<file path="config.mk">
export PLATFORM = ihp-sg13g2
export DESIGN_NAME = pifo_task_arbiter_flat
export DESIGN_NICKNAME = d
export VERILOG_FILES = /design/src/rtl/pifo_task_pkg.sv /design/src/rtl/pifo_task_arbiter_if.sv /design/src/rtl/pifo_task_arbiter_rr.sv /design/src/rtl/pifo_task_arbiter.sv /design/src/flat_wrapper.sv
export SDC_FILE = /design/constraint.sdc
export NUM_CORES = 1
export LEC_CHECK = 0
export BUFFER_PORTS_ARGS = -buffer_cell sg13g2_buf_4
export CELL_PAD_IN_SITES_DETAIL_PLACEMENT = 2
export CELL_PAD_IN_SITES_GLOBAL_PLACEMENT = 2
export CORE_ASPECT_RATIO = 1.2
export CORE_MARGIN = 20
export CORE_UTILIZATION = 26
export CTS_CLUSTER_SIZE = 4
export DETAILED_ROUTE_END_ITERATION = 10
export PLACE_DENSITY = 0.91
export SLEW_MARGIN = 20
export SYNTH_ARGS = -nofsm -noshare
export SYNTH_HDL_FRONTEND = slang
export SYNTH_HIERARCHICAL = 1
export SYNTH_SLANG_ARGS = --single-unit
</file>
<file path="constraint.sdc">
create_clock -name clk -period 8.15 [get_ports clk]
set_input_delay 1.63 -clock clk [delete_from_list [all_inputs] [get_ports clk]]
set_output_delay 1.63 -clock clk [all_outputs]
set_load 0.005 [all_outputs]
</file>
<file path="src/rtl/pifo_task_pkg.sv">
// Shared definitions for the PIFO task arbiter slice.
// Holds the default geometry of the arbiter, the push/pop opcode encoding,
// the dispatch FSM state type and the packed task word layout
// {op, tree_id, data} that travels through the shared task FIFO.
package pifo_task_pkg;

  localparam int DEF_PTW           = 16;
  localparam int DEF_MTW           = 16;
  localparam int DEF_TREE_NUM      = 4;
  localparam int DEF_TREE_NUM_BITS = $clog2(DEF_TREE_NUM);
  localparam int DEF_TREE_CAP      = 1024;
  localparam int DEF_TW            = DEF_PTW + DEF_MTW + DEF_TREE_NUM_BITS + 1;

  localparam logic OP_PUSH = 1'b1;
  localparam logic OP_POP  = 1'b0;

  typedef enum logic [1:0] {
    S_IDLE  = 2'd0,
    S_FETCH = 2'd1,
    S_WAIT  = 2'd2,
    S_ISSUE = 2'd3
  } disp_state_t;

  typedef struct packed {
    logic                             op;
    logic [DEF_TREE_NUM_BITS-1:0]     tree_id;
    logic [DEF_PTW+DEF_MTW-1:0]       data;
  } task_t;

endpackage

</file>
<file path="src/rtl/pifo_task_arbiter_if.sv">
// Bundle of the requester, task FIFO and PIFO-core handshake signals.
//   req_valid/req_op/req_data -> requests from the TREE_NUM trees
//   req_ready                 <- one-hot grant
//   fifo_wr_en/fifo_din       <- task FIFO write side
//   fifo_full/fifo_empty      -> task FIFO status
//   fifo_rd_en / fifo_dout    <- / -> task FIFO read side (1-cycle latency)
//   task_valid/task_word      <- task presented to the PIFO core
//   task_ready                -> core accepts the task
//   drop                      <- accepted request discarded by the guard
// Modport master is the arbiter's view, slave is the surrounding system.
interface pifo_task_arbiter_if #(
  parameter int PTW           = 16,
  parameter int MTW           = 16,
  parameter int TREE_NUM      = 4,
  parameter int TREE_NUM_BITS = $clog2(TREE_NUM),
  parameter int TW            = PTW + MTW + TREE_NUM_BITS + 1
);

  logic [TREE_NUM-1:0]           req_valid;
  logic [TREE_NUM-1:0]           req_op;
  logic [TREE_NUM*(PTW+MTW)-1:0] req_data;
  logic [TREE_NUM-1:0]           req_ready;
  logic                          fifo_wr_en;
  logic [TW-1:0]                 fifo_din;
  logic                          fifo_full;
  logic                          fifo_empty;
  logic                          fifo_rd_en;
  logic [TW-1:0]                 fifo_dout;
  logic                          task_valid;
  logic [TW-1:0]                 task_word;
  logic                          task_ready;
  logic                          drop;

  modport master (
    input  req_valid, req_op, req_data, fifo_full, fifo_empty, fifo_dout, task_ready,
    output req_ready, fifo_wr_en, fifo_din, fifo_rd_en, task_valid, task_word, drop
  );

  modport slave (
    output req_valid, req_op, req_data, fifo_full, fifo_empty, fifo_dout, task_ready,
    input  req_ready, fifo_wr_en, fifo_din, fifo_rd_en, task_valid, task_word, drop
  );

endinterface

</file>
<file path="src/rtl/pifo_task_arbiter_rr.sv">
// rr_arbiter: round-robin selector over TREE_NUM requesters.
//   clk, rst   : clock, synchronous active-high reset (pointer back to 0)
//   req        : request vector
//   enable     : when low no grant is issued and the pointer holds
//   grant      : one-hot grant, combinational in the request cycle
//   grant_vld  : any grant this cycle
//   grant_idx  : index of the granted requester
// The search starts at rr_ptr and wraps; after a grant to i the pointer
// moves to i+1 so the winner has lowest priority next time.
module rr_arbiter #(
  parameter int TREE_NUM      = 4,
  parameter int TREE_NUM_BITS = $clog2(TREE_NUM)
) (
  input  logic                     clk,
  input  logic                     rst,
  input  logic [TREE_NUM-1:0]      req,
  input  logic                     enable,
  output logic [TREE_NUM-1:0]      grant,
  output logic                     grant_vld,
  output logic [TREE_NUM_BITS-1:0] grant_idx
);

  logic [TREE_NUM_BITS-1:0] rr_ptr;

  always_comb begin
    int                       idx;
    logic [TREE_NUM_BITS-1:0] idx_b;
    idx       = 0;
    idx_b     = '0;
    grant     = '0;
    grant_vld = 1'b0;
    grant_idx = '0;
    for (int k = 0; k < TREE_NUM; k++) begin
      idx   = (int'(rr_ptr) + k) % TREE_NUM;
      idx_b = TREE_NUM_BITS'(idx);
      if (enable && !grant_vld && req[idx_b]) begin
        grant[idx_b] = 1'b1;
        grant_vld    = 1'b1;
        grant_idx    = idx_b;
      end
    end
  end

  always_ff @(posedge clk) begin
    if (rst) begin
      rr_ptr <= '0;
    end else if (grant_vld) begin
      rr_ptr <= (grant_idx == TREE_NUM_BITS'(TREE_NUM - 1)) ? '0 : grant_idx + 1'b1;
    end
  end

endmodule

</file>
<file path="src/rtl/pifo_task_arbiter.sv">
// pifo_task_arbiter: funnels TREE_NUM per-tree push/pop requesters into the
// shared task FIFO and dispatches FIFO entries to the PIFO core.
//   clk : system clock
//   rst : synchronous active-high reset (also resets the external FIFO)
//   bus : pifo_task_arbiter_if.master - requester, FIFO and core signals
// Front end: one round-robin grant per cycle, packed into {op, tree_id, data}
// (data zeroed for pops) and written in the grant cycle. Never writes while
// fifo_full is high.
// Back end: IDLE -> FETCH (read strobe) -> WAIT (capture read data) -> ISSUE
// (hold task until task_ready), i.e. at most one task every three cycles.
// Build option PIFO_TASK_ARB_GUARD_EN: per-tree occupancy counters; pops to an
// empty tree and pushes to a full tree are granted but not written, and drop
// pulses. Without it every grant is written and drop is tied low.
module pifo_task_arbiter
  import pifo_task_pkg::*;
#(
  parameter int PTW           = DEF_PTW,
  parameter int MTW           = DEF_MTW,
  parameter int TREE_NUM      = DEF_TREE_NUM,
  parameter int TREE_NUM_BITS = $clog2(TREE_NUM),
  parameter int TW            = PTW + MTW + TREE_NUM_BITS + 1
`ifdef PIFO_TASK_ARB_GUARD_EN
  ,
  parameter int TREE_CAP      = DEF_TREE_CAP
`endif
) (
  input logic                 clk,
  input logic                 rst,
  pifo_task_arbiter_if.master bus
);

  localparam int DW = PTW + MTW;

  logic [TREE_NUM-1:0]      grant;
  logic                     grant_vld;
  logic [TREE_NUM_BITS-1:0] grant_idx;
  logic                     arb_en;
  logic                     grant_op;
  logic [DW-1:0]            grant_data;
  logic                     dropped;
  logic [TW-1:0]            din_p0;

  // ---- stage p0: arbitration and packing (combinational, grant cycle) ----
  assign arb_en = !rst && !bus.fifo_full;

  rr_arbiter #(
    .TREE_NUM      (TREE_NUM),
    .TREE_NUM_BITS (TREE_NUM_BITS)
  ) u_rr (
    .clk       (clk),
    .rst       (rst),
    .req       (bus.req_valid),
    .enable    (arb_en),
    .grant     (grant),
    .grant_vld (grant_vld),
    .grant_idx (grant_idx)
  );

  always_comb begin
    grant_op   = OP_POP;
    grant_data = '0;
    for (int i = 0; i < TREE_NUM; i++) begin
      if (grant[i]) begin
        grant_op   = bus.req_op[i];
        grant_data = bus.req_data[i*DW +: DW];
      end
    end
  end

`ifdef PIFO_TASK_ARB_GUARD_EN
  localparam int CNT_W = $clog2(TREE_CAP + 1);

  logic [CNT_W-1:0] occ [TREE_NUM];
  logic [CNT_W-1:0] occ_sel;

  assign occ_sel = occ[grant_idx];
  assign dropped = grant_vld &&
                   (((grant_op == OP_POP)  && (occ_sel == '0)) ||
                    ((grant_op == OP_PUSH) && (occ_sel == CNT_W'(TREE_CAP))));

  // Counters follow what actually reaches the FIFO, so dropped requests
  // leave them untouched.
  always_ff @(posedge clk) begin
    if (rst) begin
      for (int i = 0; i < TREE_NUM; i++) occ[i] <= '0;
    end else if (grant_vld && !dropped) begin
      if (grant_op == OP_PUSH) occ[grant_idx] <= occ_sel + 1'b1;
      else                     occ[grant_idx] <= occ_sel - 1'b1;
    end
  end
`else
  assign dropped = 1'b0;
`endif

  assign din_p0 = grant_vld ?
                  {grant_op, grant_idx, ((grant_op == OP_PUSH) ? grant_data : {DW{1'b0}})} :
                  '0;

  assign bus.req_ready  = grant;
  assign bus.fifo_wr_en = grant_vld && !dropped;
  assign bus.fifo_din   = din_p0;
  assign bus.drop       = dropped;

  // ---- dispatch FSM ----
  disp_state_t   state_q, state_d;
  logic          rd_en;
  logic          task_vld;
  logic [TW-1:0] task_word_p1;

  always_ff @(posedge clk) begin
    if (rst) state_q <= S_IDLE;
    else     state_q <= state_d;
  end

  // fifo_empty is used as seen this cycle; a write granted in the same
  // cycle only shows up as non-empty one cycle later.
  always_comb begin
    state_d  = state_q;
    rd_en    = 1'b0;
    task_vld = 1'b0;
    unique case (state_q)
      S_IDLE:  if (!bus.fifo_empty) state_d = S_FETCH;
      S_FETCH: begin
        rd_en   = 1'b1;
        state_d = S_WAIT;
      end
      S_WAIT:  state_d = S_ISSUE;
      S_ISSUE: begin
        task_vld = 1'b1;
        if (bus.task_ready) state_d = bus.fifo_empty ? S_IDLE : S_FETCH;
      end
      default: state_d = S_IDLE;
    endcase
  end

  // ---- stage p1: FIFO read data captured in WAIT, held through ISSUE ----
  always_ff @(posedge clk) begin
    if (rst)                    task_word_p1 <= '0;
    else if (state_q == S_WAIT) task_word_p1 <= bus.fifo_dout;
  end

  assign bus.fifo_rd_en = rd_en;
  assign bus.task_valid = task_vld;
  assign bus.task_word  = task_word_p1;

endmodule

</file>
<file path="src/flat_wrapper.sv">
// flat-port wrapper written by rule: the top's interface ports become plain ports
module pifo_task_arbiter_flat import pifo_task_pkg::*;
#(
  parameter int PTW           = DEF_PTW,
  parameter int MTW           = DEF_MTW,
  parameter int TREE_NUM      = DEF_TREE_NUM,
  parameter int TREE_NUM_BITS = $clog2(TREE_NUM),
  parameter int TW            = PTW + MTW + TREE_NUM_BITS + 1

)
  (clk, rst, bus_req_valid, bus_req_op, bus_req_data, bus_fifo_full, bus_fifo_empty, bus_fifo_dout, bus_task_ready, bus_req_ready, bus_fifo_wr_en, bus_fifo_din, bus_fifo_rd_en, bus_task_valid, bus_task_word, bus_drop);
  pifo_task_arbiter_if #(.PTW(PTW), .MTW(MTW), .TREE_NUM(TREE_NUM), .TREE_NUM_BITS(TREE_NUM_BITS), .TW(TW)) bus_i ();
  input logic clk;
  input logic rst;
  input wire logic [$bits(bus_i.req_valid)-1:0] bus_req_valid;
  input wire logic [$bits(bus_i.req_op)-1:0] bus_req_op;
  input wire logic [$bits(bus_i.req_data)-1:0] bus_req_data;
  input wire logic [$bits(bus_i.fifo_full)-1:0] bus_fifo_full;
  input wire logic [$bits(bus_i.fifo_empty)-1:0] bus_fifo_empty;
  input wire logic [$bits(bus_i.fifo_dout)-1:0] bus_fifo_dout;
  input wire logic [$bits(bus_i.task_ready)-1:0] bus_task_ready;
  output wire logic [$bits(bus_i.req_ready)-1:0] bus_req_ready;
  output wire logic [$bits(bus_i.fifo_wr_en)-1:0] bus_fifo_wr_en;
  output wire logic [$bits(bus_i.fifo_din)-1:0] bus_fifo_din;
  output wire logic [$bits(bus_i.fifo_rd_en)-1:0] bus_fifo_rd_en;
  output wire logic [$bits(bus_i.task_valid)-1:0] bus_task_valid;
  output wire logic [$bits(bus_i.task_word)-1:0] bus_task_word;
  output wire logic [$bits(bus_i.drop)-1:0] bus_drop;
  assign bus_i.req_valid = bus_req_valid;
  assign bus_i.req_op = bus_req_op;
  assign bus_i.req_data = bus_req_data;
  assign bus_i.fifo_full = bus_fifo_full;
  assign bus_i.fifo_empty = bus_fifo_empty;
  assign bus_i.fifo_dout = bus_fifo_dout;
  assign bus_i.task_ready = bus_task_ready;
  assign bus_req_ready = bus_i.req_ready;
  assign bus_fifo_wr_en = bus_i.fifo_wr_en;
  assign bus_fifo_din = bus_i.fifo_din;
  assign bus_fifo_rd_en = bus_i.fifo_rd_en;
  assign bus_task_valid = bus_i.task_valid;
  assign bus_task_word = bus_i.task_word;
  assign bus_drop = bus_i.drop;
  pifo_task_arbiter #(.PTW(PTW), .MTW(MTW), .TREE_NUM(TREE_NUM), .TREE_NUM_BITS(TREE_NUM_BITS), .TW(TW)) u_core (.clk(clk), .rst(rst), .bus(bus_i));
endmodule
</file>
==> impl_metrics.csv, run 1 <==
group,metric,value,unit
outcome,status,"finished clean",
clock_network,cts_setup_buffers,0,
route,viasPerCell,5.50,
critical_path,startpoint,"rst",
sta,achievable-frequency,172,MHz
critical_path,reg2regPathDepth,7,
pwr,irDropWorstVdd,2.08,mV
cells_and_area,most-common-layout-cells,"buf_4, nand2_1, inv_1, buf_1, a21oi_1",
cells_and_area,syn2layout_area_growth,65.2,%
placement,dpl.cell_count,816,
logic_synthesis,synthesis.yosys.warnings,5,
logic_synthesis,syn-cell-area,0.00626,sq mm
route,maxUsedRoutingLayer,"Metal5",
pwr,p_switching,197,uW
sta,setup_total_negative_slack,0,ns
logic_synthesis,synth.avg_cell_area,12.2,sq um
die,die_y,210,um
critical_path,critical_path.endpoint_type,"primary output",
clock_network,h-tree-depth,3,
cells_and_area,mostFrequentLayoutCell,"buf_4",
sta,timing_hold_violations_final,0,
cells_and_area,finish.net_count,1003,
clock_network,path_clk_slew,0.03,ns
placement,gp_routability_congestion,0.655,
critical_path,r2r-start,"u_core/u_rr/rr_ptr[0]",
sta,final_min_period_over_clock_period,0.712,
sta,worst-slew-pin-transition,0.393,ns
cells_and_area,antenna-diode-count,0,
route,detail-route-antenna-nets,0,
clock_network,cts_repair_resize_count,0,
pwr,part_of_the_total_power_dissipated_in_sequential_elements,0.406,
cells_and_area,fin_util,0.441,
route,via_count,4541,
logic_synthesis,synth.distinct_cells,29,
clock_network,insertion_delay,0.17,ns
cells_and_area,final_cell_area,0.0103,sq mm
die,floorplan.rows,44,
hold_path,worstHoldEndpoint,"u_core/bus.task_word[20]",
die,start_util,0.267,
grt,grt.total_usage,0.0949,
clock_network,cts_num_sinks,39,
critical_path,start_kind,"input pin",
route,detailroute.wirelength.metal4,665,um
route,post_drt_wl_per_cell,33.0,um
clock_network,post_cts_hold_buffer_count,0,
grt,grt_antenna_before_repair,0,
die,core_area,0.0235,sq mm
route,wl,27300,um
die,die-area,0.0381,sq mm
grt,grt_start_max_net_pins,9,
clock_network,clockRootBuffer,"buf_8",
logic_synthesis,register_bit_total_from_synthesis,39,
critical_path,crit_type,"input pin to primary output",
cells_and_area,drive_above_1_share,0.320,
die,pin_count,254,
placement,place.detailed.hpwl,24700,um
hold_path,worst_hold_path_type,"flop to flop",
critical_path,regToRegSetupSlack,6.47,ns
grt,first_global_vias,4951,
sta,final-max-slew-violation-count,0,
sta,headroom_to_the_max_slew_limit,0.843,
job,cap_viol_max_count,0,
logic_synthesis,seq_area_frac_synth,0.305,
grt,grt_pass1_wl,40700,um
route,detail_route.first_pass.iterations,4,
clock_network,max-clock-path-buffers,2,
cells_and_area,layoutNonFillerInstCount,826,
clock_network,cts_tree,"built",
route,drtIter0Drc,253,
route,detailroute.wirelength.metal3,12800,um
sta,rsz_0062_raised_after_global_routing,"false",
route,route.layer.metal2.wl,13800,um
critical_path,critical_path_peak_fanout,8,
route,post-route-drc-count,0,
die,die_x,182,um
sta,whs,0.301,ns
critical_path,r2r_end,"u_core/u_rr/rr_ptr[1]",
grt,gr-total-overflow,0,
critical_path,critPathArrivalTime,4.18,ns
sta,fin_skew,0.00136,ns
clock_network,tritoncts_buffers,9,
die,tap_cells,0,
sta,period_minus_slack,5.81,ns
placement,numPortBuffers,252,
hold_path,worstHoldPathCells,2,
pwr,comb_power_share,0.405,
pwr,power-per-cell-area,67.2,mW/mm^2
pwr,leakage,872,nW
pwr,cell_internal_pwr,498,uW
critical_path,cp_data_required_time,6.52,ns
pwr,power.share.switching,0.283,
sta,fanout_violations,0,
logic_synthesis,netlist_instances,515,
placement,placement.cell_area,0.0101,sq mm
pwr,p_clk_frac,0.189,
sta,report.final.setup_viol,0,
hold_path,worst_hold_startpoint,"u_core/bus.task_word[20]",
logic make-up (layout without fill, tap and decap cells):
kind of cell	after synthesis	in the layout	share of synthesized area
buffers and inverters	120	394	0.142
and+or+nand+nor	254	254	0.384
muxes	5	5	0.0151
AOI/OAI and AO/OA	94	94	0.150
DFF	39	39	0.305
other	3	40	0.00348
area by class of cell:
cell class,instances,area [sq um]
fill,1658,13100
timing repair buffer,313,4100
multi-input combinational,353,3440
sequential,39,1910
inverter,71,386
tie,40,290
clock buffer,9,212
clock inverter,1,5.44
synth_stat cells:
master | number | area share
nand2_1 | 109 | 0.13
inv_1 | 71 | 0.062
a21oi_1 | 45 | 0.065
dfrbpq_1 | 39 | 0.31
buf_1 | 37 | 0.043
nand3b_1 | 36 | 0.073
a22oi_1 | 34 | 0.059
nand3_1 | 34 | 0.049
and4_1 | 32 | 0.074
nor2_1 | 12 | 0.014
o21ai_1 | 9 | 0.013
and2_1 | 8 | 0.012
nand2b_1 | 8 | 0.012
buf_8 | 5 | 0.019
nor2b_1 | 5 | 0.0072
nor3_1 | 4 | 0.0058
a21o_1 | 3 | 0.0061
a221oi_1 | 3 | 0.0070
buf_2 | 3 | 0.0043
buf_4 | 3 | 0.0070
mux2_1 | 3 | 0.0087
and3_1 | 2 | 0.0041
mux2_2 | 2 | 0.0064
nand4_1 | 2 | 0.0035
tiehi | 2 | 0.0023
buf_16 | 1 | 0.0072
nor2b_2 | 1 | 0.0020
or2_1 | 1 | 0.0014
tielo | 1 | 0.0012
registers in the layout, indices dropped and copies added, names as in the netlist:
register,count
u_core/state_q,2
u_core/bus.task_word,35
u_core/u_rr/rr_ptr,2
per-stage QoR:
step / setup slack, ns / total power, mW
after CTS: 2.35 / 0.699
after global placement: 2.54 / 0.553
after global routing: 2.02 / 0.735
final: 2.34 / 0.696
after floorplan: 3.10 / 0.438
after detailed placement: 2.36 / 0.565
critical path: stages:
cell and delay, ns:
buf_4 0.09, nor2_1 0.05, buf_1 0.13, and2_1 0.12, a22oi_1 0.21, o21ai_1 0.15
a221oi_1 0.36, and2_1 0.19, nor2b_1 0.05, a221oi_1 0.34, buf_1 0.24, buf_1 0.18
buf_1 0.17, and4_1 0.17, buf_4 0.10
layer usage:
| metal | track usage | vias up |
|---|---|---|
| Metal1 | - | 2342 |
| Metal2 | 0.234 | 2118 |
| Metal3 | 0.153 | 78 |
| Metal4 | 0.00221 | 3 |
| Metal5 | 0 | - |
power by group through the flow:
stage | combinational [mW] | sequential, mW | clock [mW]
global route | 0.309 | 0.284 | 0.142
floorplan | 0.156 | 0.282 | 0
finish | 0.282 | 0.283 | 0.131
CTS | 0.282 | 0.283 | 0.134
global placement | 0.268 | 0.284 | 0
detailed placement | 0.280 | 0.285 | 0
worst max-delay path by stage:
stage | endpoint | slack [ns] | depth (start not counted)
floorplan | bus_fifo_din[23] | 3.10 | 14
global placement | bus_fifo_din[4] | 2.54 | 15
detailed placement | bus_fifo_din[5] | 2.36 | 15
CTS | bus_fifo_din[5] | 2.35 | 15
global route | bus_fifo_din[5] | 2.02 | 15
finish | bus_fifo_din[10] | 2.34 | 15
(Power assumes the default switching activity.)
==> run 2, diff against run 1 <==
--- a/config.mk
+++ b/config.mk
@@ -10,10 +10,10 @@
 export CELL_PAD_IN_SITES_GLOBAL_PLACEMENT = 2
 export CORE_ASPECT_RATIO = 1.2
 export CORE_MARGIN = 20
-export CORE_UTILIZATION = 26
+export CORE_UTILIZATION = 22
 export CTS_CLUSTER_SIZE = 4
 export DETAILED_ROUTE_END_ITERATION = 10
-export PLACE_DENSITY = 0.91
+export PLACE_DENSITY = 0.82
 export SLEW_MARGIN = 20
 export SYNTH_ARGS = -nofsm -noshare
 export SYNTH_HDL_FRONTEND = slang
==> constraint.sdc (replaced) <==
create_clock -name clk -period 4.67 [get_ports clk]
set_input_delay 0.934 -clock clk [delete_from_list [all_inputs] [get_ports clk]]
set_output_delay 0.934 -clock clk [all_outputs]
set_load 0.005 [all_outputs]
==> run 2 against run 1 <==
Against the previous run:
- clock power grew 77%
- global-route usage shrank 1.1 points
- worst setup slack worse by 1.9 ns
- routed wire length is 2.1% higher
- highest routed layer is now Metal4
==> impl_metrics.csv, run 2 (synthesized netlist as in run 1, its figures left out) <==
group,metric,value,unit
clock_network,h-tree-depth,3,
outcome,status,"finished clean",
route,post-route-drc-count,0,
critical_path,r2r_end,"u_core/u_rr/rr_ptr[1]",
clock_network,cts_tree,"built",
cells_and_area,mostFrequentLayoutCell,"buf_4",
route,detail_route.first_pass.iterations,4,
grt,first_global_vias,4895,
grt,grt_pass1_wl,40200,um
cells_and_area,syn2layout_area_growth,65.1,%
cells_and_area,antenna-diode-count,0,
sta,worst-slew-pin-transition,0.345,ns
route,post_drt_wl_per_cell,33.8,um
pwr,power-per-cell-area,118,mW/mm^2
critical_path,critical-path-max-stage-delay,0.29,ns
critical_path,critical_path.endpoint_type,"primary output",
route,detail-route-antenna-nets,0,
critical_path,crit_type,"input pin to primary output",
clock_network,path_clk_slew,0.03,ns
cells_and_area,final_cell_area,0.0103,sq mm
clock_network,insertion_delay,0.17,ns
hold_path,worst_hold_path_type,"flop to flop",
hold_path,worstHoldEndpoint,"u_core/bus.task_word[25]",
cells_and_area,largest_register_ff_count,35,
critical_path,crit_path_frequent_cell,"buf_1",
critical_path,worst_path_max_delay_cell,"a221oi_1",
die,die-area,0.0436,sq mm
clock_network,clockRootBuffer,"buf_8",
hold_path,worst_hold_startpoint,"u_core/bus.task_word[25]",
clock_network,max-clock-path-buffers,2,
sta,achievable-frequency,235,MHz
grt,grt_antenna_before_repair,0,
route,via_count,4528,
placement,numPortBuffers,252,
sta,timing_hold_violations_final,0,
critical_path,regToRegSetupSlack,2.96,ns
clock_network,post_cts_hold_buffer_count,0,
die,floorplan.rows,48,
critical_path,reg2regPathDepth,7,
die,die_y,225,um
cells_and_area,drive_above_1_share,0.321,
sta,report.final.setup_viol,0,
hold_path,worstHoldPathCells,2,
sta,fin_skew,0.00130,ns
die,core_area,0.0279,sq mm
sta,headroom_to_the_max_slew_limit,0.863,
critical_path,start_kind,"input pin",
cells_and_area,finish.net_count,1002,
sta,period_minus_slack,4.25,ns
job,cap_viol_max_count,0,
route,viasPerCell,5.49,
die,die_x,194,um
sta,fanout_violations,0,
placement,place.detailed.hpwl,25300,um
sta,setup_ws,0.419,ns
clock_network,cts_repair_resize_count,0,
route,wl,27900,um
route,route.layer.metal2.wl,16400,um
route,drtIter0Drc,248,
placement,dp_slack,0.412,ns
critical_path,cp_data_required_time,3.74,ns
sta,rsz_0062_raised_after_global_routing,"false",
grt,grt.total_usage,0.0838,
critical_path,cp_cell_sequence,"buf_4, nor2_1, buf_1, and2_1, a22oi_1, o21ai_1, a221oi_1, and2_1, buf_1, buf_1, buf_1, buf_1, nand2_1, nand3_1, and4_1, buf_4",
cells_and_area,most-common-layout-cells,"buf_4, nand2_1, inv_1, buf_1, a21oi_1",
placement,gp_routability_congestion,0.549,
route,maxUsedRoutingLayer,"Metal4",
clock_network,tritoncts_buffers,9,
critical_path,critPathArrivalTime,3.32,ns
pwr,leakage,1150,nW
die,pin_count,254,
critical_path,critical_path_peak_fanout,8,
die,tap_cells,0,
critical_path,r2r-start,"u_core/u_rr/rr_ptr[1]",
clock_network,cts_num_sinks,39,
pwr,irDropWorstVdd,1.55,mV
placement,placement.cell_area,0.0101,sq mm
route,detailroute.wirelength.metal3,10800,um
sta,final_min_period_over_clock_period,0.910,
die,start_util,0.225,
grt,gr-total-overflow,0,
grt,grt_start_max_net_pins,9,
sta,setup_total_negative_slack,0,ns
clock_network,cts_setup_buffers,0,
sta,final-max-slew-violation-count,0,
route,detailroute.wirelength.metal4,666,um
run 2: cell types whose count changed in the layout (fill, tap and decap cells not counted):
cell | before | now
buf_1 | 61 | 59
buf_2 | 0 | 1
run 2: power by group:
group	internal, mW	switching, mW
Combinational	0.247	0.248
Sequential	0.481	0.0107
Clock	0.142	0.0893
run 2: worst max path at each step:
stage / startpoint / to / slack [ns] / cells after the start
6_report: rst / bus_fifo_din[30] / 0.42 / 16
5_1_grt: rst / bus_fifo_din[30] / 0.08 / 16
4_1_cts: rst / bus_fifo_din[30] / 0.41 / 16
3_5_place_dp: rst / bus_fifo_din[30] / 0.41 / 16
3_3_place_gp: rst / bus_fifo_din[25] / 0.61 / 16
2_1_floorplan: rst / bus_fifo_din[23] / 1.01 / 14
run 2: per-layer routing:
metal,vias up,global-route usage
Metal1,2331,-
Metal2,2124,0.234
Metal3,73,0.112
Metal4,0,0.00160
Metal5,-,0
run 2: area by class of cell:
type	count	area [sq um]
clock buffer	9	212
clock inverter	1	5.44
fill	2010	17500
inverter	71	386
multi-input combinational	353	3440
sequential	39	1910
tie	40	290
timing repair buffer	312	4100
run 2: through the flow:
step	power, mW	hold slack (ns)	cells	utilization
after CTS	1.23	0.302	825	0.371
after global placement	0.973	0.288	815	0.363
final	1.22	0.299	825	0.371
after global routing	1.29	0.315	825	0.371
after detailed placement	0.990	0.294	815	0.363
after floorplan	0.765	0.285	552	-
run 2: critical path: cells and delay by family:
family,cells,cell delay (ns)
compound gates,3,0.65
simple gates,6,0.70
buf+inv,7,1.02
==> run 3, diff against run 2 <==
--- a/config.mk
+++ b/config.mk
@@ -6,6 +6,7 @@
 export NUM_CORES = 1
 export LEC_CHECK = 0
 export BUFFER_PORTS_ARGS = -buffer_cell sg13g2_buf_4
+export CAP_MARGIN = 40
 export CELL_PAD_IN_SITES_DETAIL_PLACEMENT = 2
 export CELL_PAD_IN_SITES_GLOBAL_PLACEMENT = 2
 export CORE_ASPECT_RATIO = 1.2
@@ -13,7 +14,7 @@
 export CORE_UTILIZATION = 22
 export CTS_CLUSTER_SIZE = 4
 export DETAILED_ROUTE_END_ITERATION = 10
-export PLACE_DENSITY = 0.82
+export PLACE_DENSITY_LB_ADDON = 0.12
 export SLEW_MARGIN = 20
 export SYNTH_ARGS = -nofsm -noshare
 export SYNTH_HDL_FRONTEND = slang
==> run 3 against run 2 <==
Against the previous run:
- final cell count rose by 0.61%
- core utilization increased by 0.12 points
- first-iteration DRC count decreased by 37%
- count of clock-buffer cells in the layout is the same
- non-clock buffer count increased by 5
==> impl_metrics.csv, run 3 (synthesized netlist as in run 1, its figures left out) <==
group,metric,value,unit
outcome,status,"finished clean",
route,detail_route.first_pass.iterations,4,
die,die_x,194,um
sta,period_minus_slack,4.21,ns
pwr,cell_internal_pwr,874,uW
critical_path,r2r-start,"u_core/u_rr/rr_ptr[1]",
clock_network,cts_repair_resize_count,0,
sta,setup_ws,0.462,ns
placement,dp_slack,0.432,ns
critical_path,r2r_end,"u_core/u_rr/rr_ptr[1]",
route,wl,27300,um
clock_network,h-tree-depth,3,
cells_and_area,finish.net_count,1007,
clock_network,max-clock-path-buffers,2,
hold_path,worstHoldEndpoint,"u_core/bus.task_word[0]",
critical_path,reg2regPathDepth,8,
grt,grt_antenna_before_repair,0,
job,cap_viol_max_count,0,
sta,headroom_to_the_max_slew_limit,0.853,
critical_path,regToRegSetupSlack,3.12,ns
sta,fanout_violations,0,
clock_network,cts_tree,"built",
critical_path,cp_data_required_time,3.74,ns
die,start_util,0.225,
route,drtIter0Drc,157,
pwr,p_clk_frac,0.189,
critical_path,start_kind,"input pin",
cells_and_area,final_cell_area,0.0104,sq mm
pwr,power-per-cell-area,118,mW/mm^2
pwr,leakage,1140,nW
cells_and_area,drive_above_1_share,0.318,
route,post_drt_wl_per_cell,32.9,um
cells_and_area,mostFrequentLayoutCell,"buf_4",
die,core_area,0.0279,sq mm
route,via_count,4423,
sta,final_min_period_over_clock_period,0.901,
critical_path,crit_type,"input pin to primary output",
route,detailroute.wirelength.metal4,197,um
placement,placement.cell_area,0.0102,sq mm
clock_network,cts_num_sinks,39,
critical_path,critical_path_peak_fanout,8,
cells_and_area,antenna-diode-count,0,
clock_network,tritoncts_buffers,9,
route,detail-route-antenna-nets,0,
sta,achievable-frequency,238,MHz
clock_network,path_clk_slew,0.03,ns
sta,fin_skew,0.000789,ns
clock_network,cts_setup_buffers,0,
hold_path,worst_hold_path_type,"flop to flop",
route,route.layer.metal2.wl,14300,um
sta,rsz_0062_raised_after_global_routing,"false",
die,die-area,0.0436,sq mm
grt,grt_util_metal4,0,
cells_and_area,most-common-layout-cells,"buf_4, nand2_1, inv_1, buf_1, a21oi_1",
grt,grt_busiest_layer,"Metal2",
grt,grt_pass1_wl,39500,um
clock_network,clockRootBuffer,"buf_8",
grt,grt.total_usage,0.0814,
critical_path,critical_path.endpoint_type,"primary output",
sta,setup_total_negative_slack,0,ns
critical_path,critPathArrivalTime,3.27,ns
grt,first_global_vias,5019,
cells_and_area,syn2layout_area_growth,65.7,%
placement,numPortBuffers,252,
clock_network,insertion_delay,0.17,ns
die,die_y,225,um
placement,place.detailed.hpwl,24500,um
pwr,p_switching,351,uW
route,detailroute.wirelength.metal3,12900,um
pwr,part_of_the_total_power_dissipated_in_sequential_elements,0.401,
clock_network,post_cts_hold_buffer_count,0,
grt,global_route.usage.metal2,0.200,
sta,worst-slew-pin-transition,0.368,ns
placement,gp_routability_congestion,0.558,
cells_and_area,largest_register_ff_count,35,
grt,grt_start_max_net_pins,9,
sta,final-max-slew-violation-count,0,
die,floorplan.rows,48,
hold_path,worstHoldPathCells,2,
pwr,comb_power_share,0.409,
pwr,power.share.switching,0.286,
pwr,irDropWorstVdd,4.27,mV
sta,timing_hold_violations_final,0,
grt,grt.metal3_usage,0.131,
sta,report.final.setup_viol,0,
hold_path,worst_hold_startpoint,"u_core/bus.task_word[0]",
route,viasPerCell,5.33,
grt,gr-total-overflow,0,
route,post-route-drc-count,0,
die,tap_cells,0,
die,pin_count,254,
[run 3: cell types whose count changed in the layout (fill, tap and decap cells not counted)]
cell | before | now
buf_1 | 59 | 65
buf_2 | 1 | 0
[run 3: power by group through the flow]
stage	logic (mW)	clock network [mW]	registers, mW
2_1_floorplan	0.273	0	0.492
3_3_place_gp	0.493	0	0.495
3_5_place_dp	0.506	0	0.496
4_1_cts	0.507	0.238	0.492
5_1_grt	0.554	0.252	0.494
6_report	0.501	0.232	0.492
[run 3: worst max path at each step]
stage / start / end / slack (ns) / depth (start not counted)
finish: rst / bus_fifo_din[28] / 0.46 / 16
detailed placement: rst / bus_fifo_din[28] / 0.43 / 16
global placement: rst / bus_fifo_din[20] / 0.53 / 16
floorplan: rst / bus_fifo_din[23] / 1.01 / 14
global route: rst / bus_fifo_din[25] / 0.13 / 15
CTS: rst / bus_fifo_din[31] / 0.43 / 16
[run 3: per-layer routing]
| metal | vias to the layer above | share of wire |
|---|---|---|
| Metal5 | - | 0 |
| Metal4 | 0 | 0.0072 |
| Metal3 | 14 | 0.47 |
| Metal2 | 2066 | 0.52 |
| Metal1 | 2343 | - |
[run 3: area by class of cell]
class | instances | area (sq um)
Clock buffer | 9 | 212
Clock inverter | 1 | 5.44
Sequential cell | 39 | 1910
Multi-Input combinational cell | 353 | 3440
Tie cell | 40 | 290
Inverter | 71 | 386
Timing Repair Buffer | 317 | 4130
Fill cell | 2027 | 17500
[run 3: worst max-delay path, stage by stage]
cell      delay, ns
buf_4          0.08
nor2_1         0.14
buf_1          0.17
nor2b_2        0.15
a22oi_1        0.16
o21ai_1        0.11
nor2_1         0.07
o21ai_1        0.10
nand2b_1       0.12
nor2b_1        0.19
a221oi_1       0.20
buf_1          0.22
buf_1          0.18
buf_1          0.16
and4_1         0.17
buf_4          0.10
[run 3: stage by stage]
stage,hold WS (ns),std cells,total power [mW],utilization
2_1_floorplan,0.285,552,0.765,-
3_3_place_gp,0.287,820,0.988,0.364
3_5_place_dp,0.294,820,1.00,0.364
4_1_cts,0.302,830,1.24,0.372
5_1_grt,0.321,830,1.30,0.372
6_report,0.299,830,1.23,0.372
